[src/rtl/delay_prog_line.sv]
// delay_prog_line
//   Clocked, programmable request delay line. Each request event seen on inR
//   is held in a small FIFO of down-counters, loaded with the delay programme
//   dly at the moment the event is detected. The event is reproduced on outR
//   once its counter has run down and it has reached the head of the queue.
//   Up to DEPTH events may be outstanding at the same time.
//
//   Parameters
//     CNT_W  : width of dly and of every per-entry down-counter
//     DEPTH  : maximum outstanding events (power of two, >= 2)
//     PHASE2 : 1 = two-phase (every inR toggle is an event, outR toggles)
//              0 = four-phase (inR rising edge is an event, outR pulses high
//                  for one cycle)
//
//   Ports
//     clk  : clock, all state changes on the rising edge
//     rst  : asynchronous, active-low reset
//     inR  : request input, already synchronous to clk
//     dly  : delay programme, sampled on the edge where an event is detected
//     outR : delayed request output (registered)
//     busy : high while at least one event is held (registered)
//     ovf  : sticky flag, an event was dropped because the queue was full

module delay_prog_line #(
  parameter int CNT_W  = 8,
  parameter int DEPTH  = 4,
  parameter bit PHASE2 = 1'b1
) (
  input  logic             clk,
  input  logic             rst,
  input  logic             inR,
  input  logic [CNT_W-1:0] dly,
  output logic             outR,
  output logic             busy,
  output logic             ovf
);

  localparam int PTR_W = $clog2(DEPTH);
  localparam logic [PTR_W:0] OCC_FULL = (PTR_W + 1)'(DEPTH);

  logic [CNT_W-1:0] cnt [DEPTH];
  logic [PTR_W-1:0] head;
  logic [PTR_W-1:0] tail;
  logic [PTR_W:0]   occ;
  logic [PTR_W:0]   occ_next;
  logic             inR_q;

  logic             evt;
  logic             pop;
  logic             push;
  logic             drop;
  logic [DEPTH-1:0] occupied;

  // Event detection, pop/push decisions and next occupancy.
  // A push into a full queue is accepted only when the head leaves on the
  // same edge; otherwise the event is lost and flagged through ovf.
  always_comb begin
    evt      = PHASE2 ? (inR ^ inR_q) : (inR & ~inR_q);
    pop      = (occ != '0) && (cnt[head] == '0);
    push     = evt && ((occ != OCC_FULL) || pop);
    drop     = evt && (occ == OCC_FULL) && !pop;
    occ_next = occ;
    case ({push, pop})
      2'b10:   occ_next = occ + 1'b1;
      2'b01:   occ_next = occ - 1'b1;
      default: occ_next = occ;
    endcase
  end

  // An entry is live when its distance from the head (modulo DEPTH) is
  // below the occupancy; only live entries count down.
  always_comb begin
    occupied = '0;
    for (int i = 0; i < DEPTH; i++) begin
      occupied[i] = {1'b0, PTR_W'(i) - head} < occ;
    end
  end

  // Queue state, counters and registered outputs.
  // A freshly pushed tail entry takes dly and does not decrement on the push
  // edge, which gives the k+1+dly latency. When full with a simultaneous pop,
  // tail equals head and the write replaces the departing entry.
  always_ff @(posedge clk or negedge rst) begin
    if (!rst) begin
      for (int i = 0; i < DEPTH; i++) begin
        cnt[i] <= '0;
      end
      head  <= '0;
      tail  <= '0;
      occ   <= '0;
      inR_q <= 1'b0;
      outR  <= 1'b0;
      busy  <= 1'b0;
      ovf   <= 1'b0;
    end else begin
      inR_q <= inR;
      for (int i = 0; i < DEPTH; i++) begin
        if (push && (tail == PTR_W'(i))) begin
          cnt[i] <= dly;
        end else if (occupied[i] && (cnt[i] != '0)) begin
          cnt[i] <= cnt[i] - 1'b1;
        end
      end
      if (push) begin
        tail <= tail + 1'b1;
      end
      if (pop) begin
        head <= head + 1'b1;
      end
      occ  <= occ_next;
      busy <= (occ_next != '0);
      if (drop) begin
        ovf <= 1'b1;
      end
      if (PHASE2) begin
        outR <= pop ? ~outR : outR;
      end else begin
        outR <= pop;
      end
    end
  end

endmodule

[config.mk]
export PLATFORM = ihp-sg13g2
export DESIGN_NAME = delay_prog_line
export DESIGN_NICKNAME = d
export VERILOG_FILES = /design/src/rtl/delay_prog_line.sv
export SDC_FILE = /design/constraint.sdc
export NUM_CORES = 1
export LEC_CHECK = 0
export ABC_AREA = 1
export BUFFER_PORTS_ARGS = -buffer_cell sg13g2_buf_2
export CAP_MARGIN = 5
export CORE_MARGIN = 24
export CORE_UTILIZATION = 25
export DETAILED_ROUTE_END_ITERATION = 8
export SLEW_MARGIN = 20
export SYNTH_ARGS = -nofsm -noshare
export SYNTH_HDL_FRONTEND = slang
export SYNTH_SLANG_ARGS = --single-unit
[constraint.sdc]
create_clock -name clk -period 2.7 [get_ports clk]
set_input_delay 0.27 -clock clk [delete_from_list [all_inputs] [get_ports clk]]
set_output_delay 0.27 -clock clk [all_outputs]
set_load 0.02 [all_outputs]
; ---- Yosys cells after proc, flatten, opt, wreduce, memory -nomap -nowiden
; Cells that the tools add are included.
[word_totals]
register_bits = 43
out_inout_bits = 3
inputBits = 11
[classes]
order_cmp = 5
bitwise_logic = 3
n_reduce_logical = 26
add_sub_neg = 12
n_eq_ne = 7
n_mux = 12
[op_table]
columns = op, n
row1 = 8-bit 2-to-1 mux, 10
row2 = 8-bit nonzero test, 4
row3 = 8-bit by 1-bit subtractor with 8-bit output (second input constant), 4
row4 = 8-bit binary-select mux with 2-bit select, 1
row5 = 1-bit logical AND, 12
row6 = 2-bit by 3-bit < comparator with 1-bit output, 4
row7 = 8-bit logical NOT, 1
row8 = 2-bit nonzero test, 4
row9 = 2-bit equality test (second input constant), 3
row10 = 3-bit case mux with 2 select lines, 1
row11 = 3-bit nonzero test, 2
row12 = 2-bit by 1-bit adder with 2-bit output (second input constant), 2
row13 = 2-bit by 1-bit equality test with 1-bit output (second input constant), 2
row14 = 1-bit by 2-bit subtractor with 2-bit output (first input constant), 2
row15 = 2-bit subtractor (first input constant), 2
row16 = 3-bit by 1-bit adder with 3-bit output (second input constant), 1
row17 = 3-bit equality test (second input constant), 1
row18 = 3-bit >= comparator (second input constant), 1
row19 = 3-bit inequality test (second input constant), 1
row20 = 2-bit inverter with 3-bit output, 1
row21 = 3-bit by 1-bit subtractor with 3-bit output (second input constant), 1
row22 = 2-bit logical NOT, 1
row23 = 1-bit logical NOT, 1
row24 = 1-bit logical OR, 1
row25 = other kinds (2), 2

; ---- Logic depth before layout (Yosys ltp)
; Gate-level depths: netlist of the first run.
[depth]
depth_word = 11
depth_mapped = 15
ltp_nobuf = 15

; ---- Least setup slack after synthesis of the first run
; OpenSTA, ideal clock, no wires.
[synth_path]
path_type = flip-flop to flip-flop
start = register cnt[24] (netlist name)
end = register cnt[18] (netlist name)
period_less_slack_ns = 1.485
t_arrival_ns = 1.360
path_stages_with_launch = 11
setup_slack_ns = 1.215
setup_time_ns = 0.125
path_cell_list = dfrbpq_1 > nor2_2 > nand4_1 > nor3_2 > nand3_1 > nand4_1 > nand2_2 > nor3_2 > inv_2 > nand2_1 > nand3_1
[synth_between]
elab_chain_len = 9
elab_cells_between_ends = 10
cone_classes = mux: 4 / reduce/logical: 6
[synth_rtl]
columns = element, line
row1 = start: declaration, 41  ; logic [CNT_W-1:0] cnt [DEPTH];
row2 = start signal: indexed assignment, 99  ; cnt[i] <= dly;
row3 = start signal: indexed assignment, 101  ; cnt[i] <= cnt[i] - 1'b1;
row4 = 8-bit binary-select mux with 2-bit select (*), 59  ; pop = (occ != '0) && (cnt[head] == '0);
row5 = 8-bit 2-to-1 mux (implied by the code) (*) (2 in series), 59
row6 = 8-bit logical NOT (*), 59
row7 = 1-bit logical AND (*), 59
row8 = 1-bit logical OR (*), 60  ; push = evt && ((occ != OCC_FULL) || pop);
row9 = 1-bit logical AND (*), 60
row10 = 1-bit logical AND (*), 98  ; if (push && (tail == PTR_W'(i))) begin
row11 = 8-bit 2-to-1 mux or 2-bit nonzero test (tied branches), -
; Every way passes the cells marked *; elsewhere a longest branch is shown, timed or not. The select of a mux whose other input is x is not followed.
; A chain may end at the register's enable or synchronous reset.

; ---- Worst setup path after layout of the first run
[layout_path]
start = register cnt[16] (netlist name)
end = register cnt[26] (netlist name)
; The elaborated chain is that of the path after synthesis.

==> results of run 1 <==
-- worst max-delay path, cell delays in order (launching register included) --
cell and delay, ns:
dfrbpq_1 0.23, nor2_2 0.10, nand4_1 0.26, nor3_2 0.20, nand3_1 0.17, nand4_1 0.09
nand2_2 0.10, nor2_2 0.10, nand2_2 0.14, buf_1 0.17, nor2_1 0.08, a21oi_1 0.04
nand2_1 0.04
-- cells by family after synthesis --
family | Yosys count
and+or+nand+nor | 193
DFF | 43
xor gates and xnor gates | 18
buffers and inverters | 46
AOI/OAI and AO/OA | 62
-- layer usage --
metal	global-route usage, %	wire length [um]	up-vias
Metal3	5.90	3930	35
Metal5	0	2	-
Metal1	-	-	1262
Metal4	0	151	2
Metal2	9.04	4690	1064
-- per-stage QoR --
step	setup slack (ns)	area, um2	cells	hold WS, ns
6_report	0.866	5070	397	0.137
5_1_grt	0.660	5070	397	0.115
4_1_cts	0.893	5070	397	0.125
3_5_place_dp	0.912	4920	383	0.276
3_3_place_gp	0.968	4920	383	0.276
2_1_floorplan	1.22	4750	362	0.281
-- placed cells by master, fill, tap and decap left out --
master,count
buf_4,9
nor2b_2,1
a221oi_1,2
xor2_1,10
buf_1,11
nand3b_1,1
nand2_2,5
nor3_1,3
buf_2,13
dfrbpq_1,43
nand4_1,3
nor3_2,3
inv_2,1
xnor2_1,8
nand2_1,88
nand3_1,17
nand2b_1,4
a21oi_1,46
nor2_1,59
o21ai_1,13
inv_1,47
a21o_1,1
nor2_2,4
or3_1,1
nor2b_1,4
-- sequential cells by signal (all words and copies together) (netlist names) --
| name | count |
|---|---|
| tail | 2 |
| busy | 1 |
| outR | 1 |
| cnt | 32 |
| head | 2 |
| inR_q | 1 |
| occ | 3 |
| ovf | 1 |
-- worst min path at each step --
stage / slack, ns / end
finish: 0.14 / inR_q$_DFF_PN0_
detailed placement: 0.28 / ovf$_DFFE_PN0P_
global route: 0.11 / inR_q$_DFF_PN0_
floorplan: 0.28 / cnt[10]$_DFFE_PN0P_
global placement: 0.28 / outR$_DFFE_PN0P_
CTS: 0.13 / inR_q$_DFF_PN0_
-- layout make-up --
class,count,area [um2]
repair buffers,24,198
flip-flops and latches,43,2110
multi-input cells,273,2380
clock inverters,5,27.2
clock buffers,9,131
inverters,43,236
fillers,1271,13200
-- power by group through the flow --
| stage | clock network [mW] | logic (mW) | registers [mW] |
|---|---|---|---|
| 2_1_floorplan | 0 | 0.838 | 1.46 |
| 3_3_place_gp | 0 | 1.04 | 1.49 |
| 3_5_place_dp | 0 | 1.07 | 1.49 |
| 4_1_cts | 0.295 | 1.07 | 1.48 |
| 5_1_grt | 0.320 | 1.24 | 1.51 |
| 6_report | 0.289 | 1.07 | 1.48 |
==> results.py, run 1 <==
metrics = {
    "run_status": {
        "status": "finished clean",
    },
    "routing": {
        "drt-total-wl_mm": 8.77,
        "drt_iter0_drc": 87,
        "drtPass1Iterations": 4,
        "ant_nets": 0,
        "via_count": 2363,
        "vias_per_cell": 5.95,
        "wl_per_cell_um": 22.1,
        "drc_errors": 0,
    },
    "timing": {
        "drv_fanout": 0,
        "drv_slew": 0,
        "rsz0062_at_grt": "no",
        "tns_ns": 0,
        "timing.final.crit_share_pct": 67.9,
        "timing.slew.headroom_pct": 88.9,
        "timing.fmax_mhz": 545,
        "worst_pin_slew_ns": 0.278,
        "fin_skew_ns": 0.0103,
        "final-setup-viol-count": 0,
        "finalHoldViolCount": 0,
        "min_period_ns": 1.83,
    },
    "synthesis": {
        "synth_area_leaders": "dfrbpq_1 (44%), nand2_1 (13%), nor2_1 (9.0%), a21oi_1 (8.8%), inv_1 (4.8%)",
        "synth_area_um2": 4750,
        "syn_avg_cell_area_um2": 13.1,
        "synth_cell_type_count": 23,
        "synth_comb_area_leader": "simple AND/OR/NAND/NOR gates",
        "synth_seq_area_share_pct": 44.4,
        "synthFlopType": "dfrbpq_1",
        "yosys.area_share.simple_pct": 32.4,
        "synthTopCellsByCount": "nand2_1 (88), nor2_1 (59), a21oi_1 (46)",
        "synth_warnings": 1,
        "yosys.area.top_type": "dfrbpq_1",
        "synth_compound_area_share_pct": 12.2,
        "synthXorXnorAreaFrac_pct": 5.50,
        "synth-seq-cells": 43,
        "yosysTopAreaCellShare_pct": 44.4,
        "synthMuxAreaShare_pct": 0,
        "synth.most_common_cell": "nand2_1",
        "syn_nets": 373,
        "netlist_instances": 362,
    },
    "clock_network": {
        "ctsLongestPathBuffers": 2,
        "postCtsSetupRepairBufs": 0,
        "holdBufCountCts": 0,
        "cts-buffers-inserted": 9,
        "insertion_delay_ns": 0.24,
        "clkSlewWorstSetupHoldPaths_ns": 0.05,
        "htreeDepth": 3,
        "cts.repair.resized": 0,
        "cts_tree": "built",
        "cts_sinks": 43,
        "root_buffer": "buf_4",
    },
    "placed_design": {
        "port_buffers": 13,
        "post-dp-hpwl_mm": 6.65,
        "gp_congestion": 0.447,
    },
    "worst_setup_path": {
        "crit_start": "cnt[16]$_DFFE_PN0P_",
        "worstReg2RegStart": "cnt[16]$_DFFE_PN0P_",
        "arrival_ns": 1.95,
        "crit_path_end_kind": "register",
        "required_ns": 2.82,
        "rr_endpoint": "cnt[26]$_DFFE_PN0P_",
        "reg2reg_slack_ns": 0.87,
        "crit_type": "register to register",
        "crit_fanout": 8,
        "cp-start-kind": "register",
        "ff2ff_path_depth": 12,
        "cp-endpoint": "cnt[26]$_DFFE_PN0P_",
    },
    "power": {
        "power_mw": 2.85,
        "powerDensity_nw_per_um2": 561,
        "p_switching_mw": 0.981,
        "combPwrFrac_pct": 37.7,
        "power_frac_seq_pct": 52.1,
        "p_int_mw": 1.87,
        "p_leak_nw": 833,
        "clkPwrFrac_pct": 10.2,
        "vdd_drop_max_uv": 5080,
        "sw_frac_of_total_pct": 34.4,
    },
    "global_routing": {
        "track_usage_pct": 3.65,
        "grt_max_degree": 9,
        "first_global_vias": 2323,
        "antenna_found_initial": 0,
        "overflow": 0,
        "grt_pass1_wl_mm": 14.4,
    },
    "die": {
        "core-area_um2": 18200,
        "io_pins": 14,
        "dieArea_um2": 34500,
        "n_tap_cell": 0,
        "die_y_um": 186,
        "die_w_um": 186,
        "start_util_pct": 26.0,
        "row_count": 35,
    },
    "min_path": {
        "hold_start": "inR",
        "hold_depth": 1,
        "hold_class": "primary input to register",
    },
    "layout": {
        "area_delta_synth_final_pct": 6.92,
        "antenna_cells": 0,
        "utilization_pct": 27.8,
        "final_nets": 405,
        "drive_gt1_share_pct": 9.07,
    },
    "job": {
        "drv_cap": 0,
    },
}
(Power assumes the default switching activity.)
==> run 2, diff against run 1 <==
clock period = 1.88 ns   (was 2.7 ns; I/O delays follow)
==> run 2 against run 1 <==
Net effect: die area stayed put; sequential share of layout area is 0.61 points lower; non-clock buffer count is 8 higher; global-route usage is 0.13 points lower; hold slack worse by 0.085 ns; first-iteration DRC count is 11% lower; register-to-register slack worse by 0.65 ns; critical endpoint is now cnt[14]$_DFFE_PN0P_.
==> results.py, run 2 (synthesis gave the netlist of run 1 again) <==
metrics = {
    "layout": {
        "reg_top3": "cnt x32, occ x3",
        "drive_gt1_share_pct": 9.38,
        "area_delta_synth_final_pct": 8.52,
        "antenna_cells": 0,
        "largest_reg_flops": 32,
        "final_common_cell": "nand2_1",
        "largest_register": "cnt",
        "final_cell_mix": "nand2_1 (88), nor2_1 (59), inv_1 (47)",
        "final_nets": 413,
    },
    "timing": {
        "tns_ns": 0,
        "timing.final.crit_share_pct": 88.6,
        "fin_skew_ns": 0.00557,
        "drv_slew": 0,
        "min_period_ns": 1.67,
        "finalHoldViolCount": 0,
        "rsz0062_at_grt": "no",
        "worst_pin_slew_ns": 0.265,
        "timing.slew.headroom_pct": 89.4,
        "drv_fanout": 0,
        "final-setup-viol-count": 0,
        "timing.fmax_mhz": 600,
        "holdWs_ns": 0.0512,
    },
    "worst_setup_path": {
        "required_ns": 2.00,
        "arrival_ns": 1.78,
        "crit_type": "register to register",
        "worstReg2RegStart": "cnt[16]$_DFFE_PN0P_",
        "crit_start": "cnt[16]$_DFFE_PN0P_",
        "crit_path_end_kind": "register",
        "crit_fanout": 8,
        "rr_endpoint": "cnt[14]$_DFFE_PN0P_",
        "reg2reg_slack_ns": 0.21,
        "cp-start-kind": "register",
        "ff2ff_path_depth": 12,
        "cp-endpoint": "cnt[14]$_DFFE_PN0P_",
    },
    "global_routing": {
        "grt_max_degree": 9,
        "track_usage_pct": 3.52,
        "antenna_found_initial": 0,
        "grt_pass1_wl_mm": 13.8,
        "overflow": 0,
        "first_global_vias": 2350,
    },
    "routing": {
        "vias_per_cell": 5.81,
        "ant_nets": 0,
        "wl_per_cell_um": 21.0,
        "drt-total-wl_mm": 8.49,
        "drtPass1Iterations": 4,
        "drt_iter0_drc": 77,
        "drc_errors": 0,
        "via_count": 2353,
    },
    "clock_network": {
        "htreeDepth": 3,
        "cts-buffers-inserted": 9,
        "clkSlewWorstSetupHoldPaths_ns": 0.05,
        "insertion_delay_ns": 0.24,
        "ctsLongestPathBuffers": 2,
        "root_buffer": "buf_4",
        "cts_tree": "built",
        "cts_sinks": 43,
    },
    "power": {
        "vdd_drop_max_uv": 8550,
        "powerDensity_nw_per_um2": 796,
        "power_mw": 4.10,
        "p_leak_nw": 830,
    },
    "die": {
        "n_tap_cell": 0,
        "die_w_um": 186,
        "io_pins": 14,
        "die_y_um": 186,
        "start_util_pct": 26.0,
        "row_count": 35,
        "dieArea_um2": 34500,
        "core-area_um2": 18200,
    },
    "run_status": {
        "status": "finished clean",
    },
    "placed_design": {
        "port_buffers": 13,
        "post-dp-hpwl_mm": 6.58,
        "gp_congestion": 0.446,
    },
    "job": {
        "drv_cap": 0,
    },
    "min_path": {
        "hold_class": "primary input to register",
    },
}
[run 2: metrics by stage]
step / std cells / util [%] / area, um2 / setup WS [ns]
CTS: 399 / 27.9 / 5090 / 0.142
detailed placement: 385 / 27.1 / 4930 / 0.154
floorplan: 362 / - / 4750 / 0.395
global route: 405 / 28.3 / 5150 / 0.00476
global placement: 385 / 27.1 / 4930 / 0.238
finish: 405 / 28.3 / 5150 / 0.214
[run 2: area by class of cell]
class,instances,area (um2)
Fill cell,1263,13100
Multi-Input combinational cell,273,2380
Sequential cell,43,2110
Timing Repair Buffer,32,274
Inverter,43,236
Clock buffer,9,131
Clock inverter,5,27.2
[run 2: worst min-delay path by stage]
stage,startpoint,end,depth (start not counted)
CTS,inR,inR_q$_DFF_PN0_,1
global placement,outR$_DFFE_PN0P_,outR$_DFFE_PN0P_,1
global route,inR,inR_q$_DFF_PN0_,1
floorplan,inR,inR_q$_DFF_PN0_,0
finish,inR,inR_q$_DFF_PN0_,1
detailed placement,outR$_DFFE_PN0P_,outR$_DFFE_PN0P_,1
[run 2: power by group]
part,switching [mW],internal (mW)
registers,0.253,1.88
logic,0.922,0.639
clock network,0.220,0.184
[run 2: layer usage]
layer	up-vias	wire, um	global-route usage (%)
Metal2	1045	4450	8.66
Metal1	1272	-	-
Metal4	0	214	0
Metal5	-	0	0
Metal3	36	3830	5.72
[run 2: critical path, cell delays in order (launching register included)]
cell,delay [ns]
dfrbpq_1,0.23
nor2_2,0.10
nand4_1,0.17
nor3_2,0.16
nand3_1,0.16
nand4_1,0.08
nand2_2,0.10
nor2_2,0.10
nand2_2,0.13
inv_1,0.09
nor2_1,0.12
nand2_1,0.06
nand2_1,0.06
[run 2: what timing repair did]
item	in CTS	in global routing
setup endpoints to repair	0	16
hold buffers	0	0
gates resized for setup	0	1
setup buffers	0	6
==> run 3, diff against run 2 <==
PLACE_DENSITY = 0.49   (was unset)
==> run 3 against run 2 <==
Net effect: global-route usage increased by 0.27 points; non-clock buffer count increased by 2; critical path depth is 2 lower; register-to-register slack worse by 0.03 ns; power about the same; critical path type unchanged; design area grew 0.11%; first-iteration DRC count decreased by 26%.
==> results.py, run 3 (synthesis gave the netlist of run 1 again) <==
metrics = {
    "global_routing": {
        "track_usage_pct": 3.78,
        "antenna_found_initial": 0,
        "overflow": 0,
        "grt_max_degree": 9,
        "grt_pass1_wl_mm": 14.6,
        "first_global_vias": 2432,
    },
    "layout": {
        "final_common_cell": "nand2_1",
        "antenna_cells": 0,
        "final_nets": 415,
        "final_cell_mix": "nand2_1 (88), nor2_1 (59), inv_1 (47)",
        "largest_reg_flops": 32,
        "largest_register": "cnt",
        "drive_gt1_share_pct": 9.34,
        "area_delta_synth_final_pct": 8.64,
        "final_cell_count_no_fill": 407,
        "reg_top3": "cnt x32, occ x3",
        "utilization_pct": 28.3,
    },
    "placed_design": {
        "pre_cts_slack_ns": 0.142,
        "gp_congestion": 0.457,
        "dp_cells": 388,
        "port_buffers": 13,
        "post-dp-hpwl_mm": 6.80,
    },
    "die": {
        "io_pins": 14,
        "core-area_um2": 18200,
        "row_count": 35,
        "die_w_um": 186,
        "start_util_pct": 26.0,
        "n_tap_cell": 0,
        "die_y_um": 186,
        "dieArea_um2": 34500,
    },
    "routing": {
        "vias_per_cell": 5.75,
        "drc_errors": 0,
        "drt-total-wl_mm": 8.96,
        "via_count": 2340,
        "ant_nets": 0,
        "wl_per_cell_um": 22.0,
        "drt_iter0_drc": 57,
        "drtPass1Iterations": 5,
    },
    "job": {
        "drv_cap": 0,
    },
    "power": {
        "powerDensity_nw_per_um2": 794,
        "vdd_drop_max_uv": 17500,
        "p_leak_nw": 824,
    },
    "clock_network": {
        "cts_tree": "built",
        "insertion_delay_ns": 0.24,
        "htreeDepth": 3,
        "clkSlewWorstSetupHoldPaths_ns": 0.05,
        "holdBufCountCts": 0,
        "cts-buffers-inserted": 9,
        "ctsLongestPathBuffers": 2,
        "root_buffer": "buf_4",
        "cts_sinks": 43,
    },
    "worst_setup_path": {
        "crit_chain": "nor2_2 -> nand4_1 -> nor3_2 -> nand3_1 -> nand4_1 -> nand2_2 -> nor3_2 -> buf_1 -> nand2_1 -> nand3_1",
        "required_ns": 2.00,
        "crit_path_end_kind": "register",
        "arrival_ns": 1.82,
        "crit_fanout": 6,
        "slowest_stage": "dfrbpq_1",
        "path_delay_family": "simple AND/OR/NAND/NOR gates",
        "critical_path.max_stage_delay_ns": 0.23,
        "cp-start-kind": "register",
        "path_buf_inv": 1,
        "crit_type": "register to register",
    },
    "min_path": {
        "hold_class": "primary input to register",
    },
    "timing": {
        "drv_fanout": 0,
        "finalHoldViolCount": 0,
        "timing.slew.headroom_pct": 89.1,
        "drv_slew": 0,
        "min_period_ns": 1.70,
        "worst_pin_slew_ns": 0.274,
        "fin_skew_ns": 0.00779,
        "timing.fmax_mhz": 589,
        "final-setup-viol-count": 0,
        "timing.final.crit_share_pct": 90.3,
        "tns_ns": 0,
        "setup_ws_ns": 0.182,
        "holdWs_ns": 0.0479,
    },
    "run_status": {
        "status": "finished clean",
    },
}
run 3: cell count changes in the layout (fill, tap and decap cells not counted):
cell / change
buf_1: +2
buf_4: +1
buf_8: -1
run 3: final cells by class:
| type | instances | area [um2] |
|---|---|---|
| fillers | 1299 | 13100 |
| flip-flops and latches | 43 | 2110 |
| repair buffers | 34 | 279 |
| multi-input cells | 273 | 2380 |
| clock inverters | 5 | 27.2 |
| inverters | 43 | 236 |
| clock buffers | 9 | 131 |
run 3: repair_timing:
action / 4_1_cts / 5_1_grt
setup buffers: 0 / 5
setup endpoints to repair: 0 / 14
resized for setup: 0 / 1
run 3: power breakdown:
part           switching [mW]  total (mW)  internal, mW
Clock                   0.226       0.411         0.184
Combinational           0.918        1.55         0.635
Sequential              0.252        2.13          1.88
run 3: path summary, 6_finish.rpt:
kind | cells after the start | slack [ns] | from | end
min in group asynchronous | 1 | 0.19 | rst | cnt[1]$_DFFE_PN0P_
max | 10 | 0.18 | cnt[16]$_DFFE_PN0P_ | cnt[21]$_DFFE_PN0P_
max in group asynchronous | 3 | 1.14 | rst | cnt[12]$_DFFE_PN0P_
min reg2reg | 1 | 0.28 | outR$_DFFE_PN0P_ | outR$_DFFE_PN0P_
max reg2reg | 10 | 0.18 | cnt[16]$_DFFE_PN0P_ | cnt[21]$_DFFE_PN0P_
min | 1 | 0.05 | inR | inR_q$_DFF_PN0_
run 3: metrics by stage:
step / cell area [um2] / power, mW
finish: 5160 / 4.09
detailed placement: 4960 / 3.70
floorplan: 4750 / 3.30
global placement: 4960 / 3.69
global route: 5160 / 4.44
CTS: 5120 / 4.12
run 3: per-layer routing:
layer | track usage, % | vias up | wire length [um]
Metal2 | 8.36 | 1032 | 4320
Metal3 | 6.86 | 29 | 4510
Metal1 | - | 1277 | -
Metal5 | 0 | - | 1
Metal4 | 0.0524 | 2 | 131
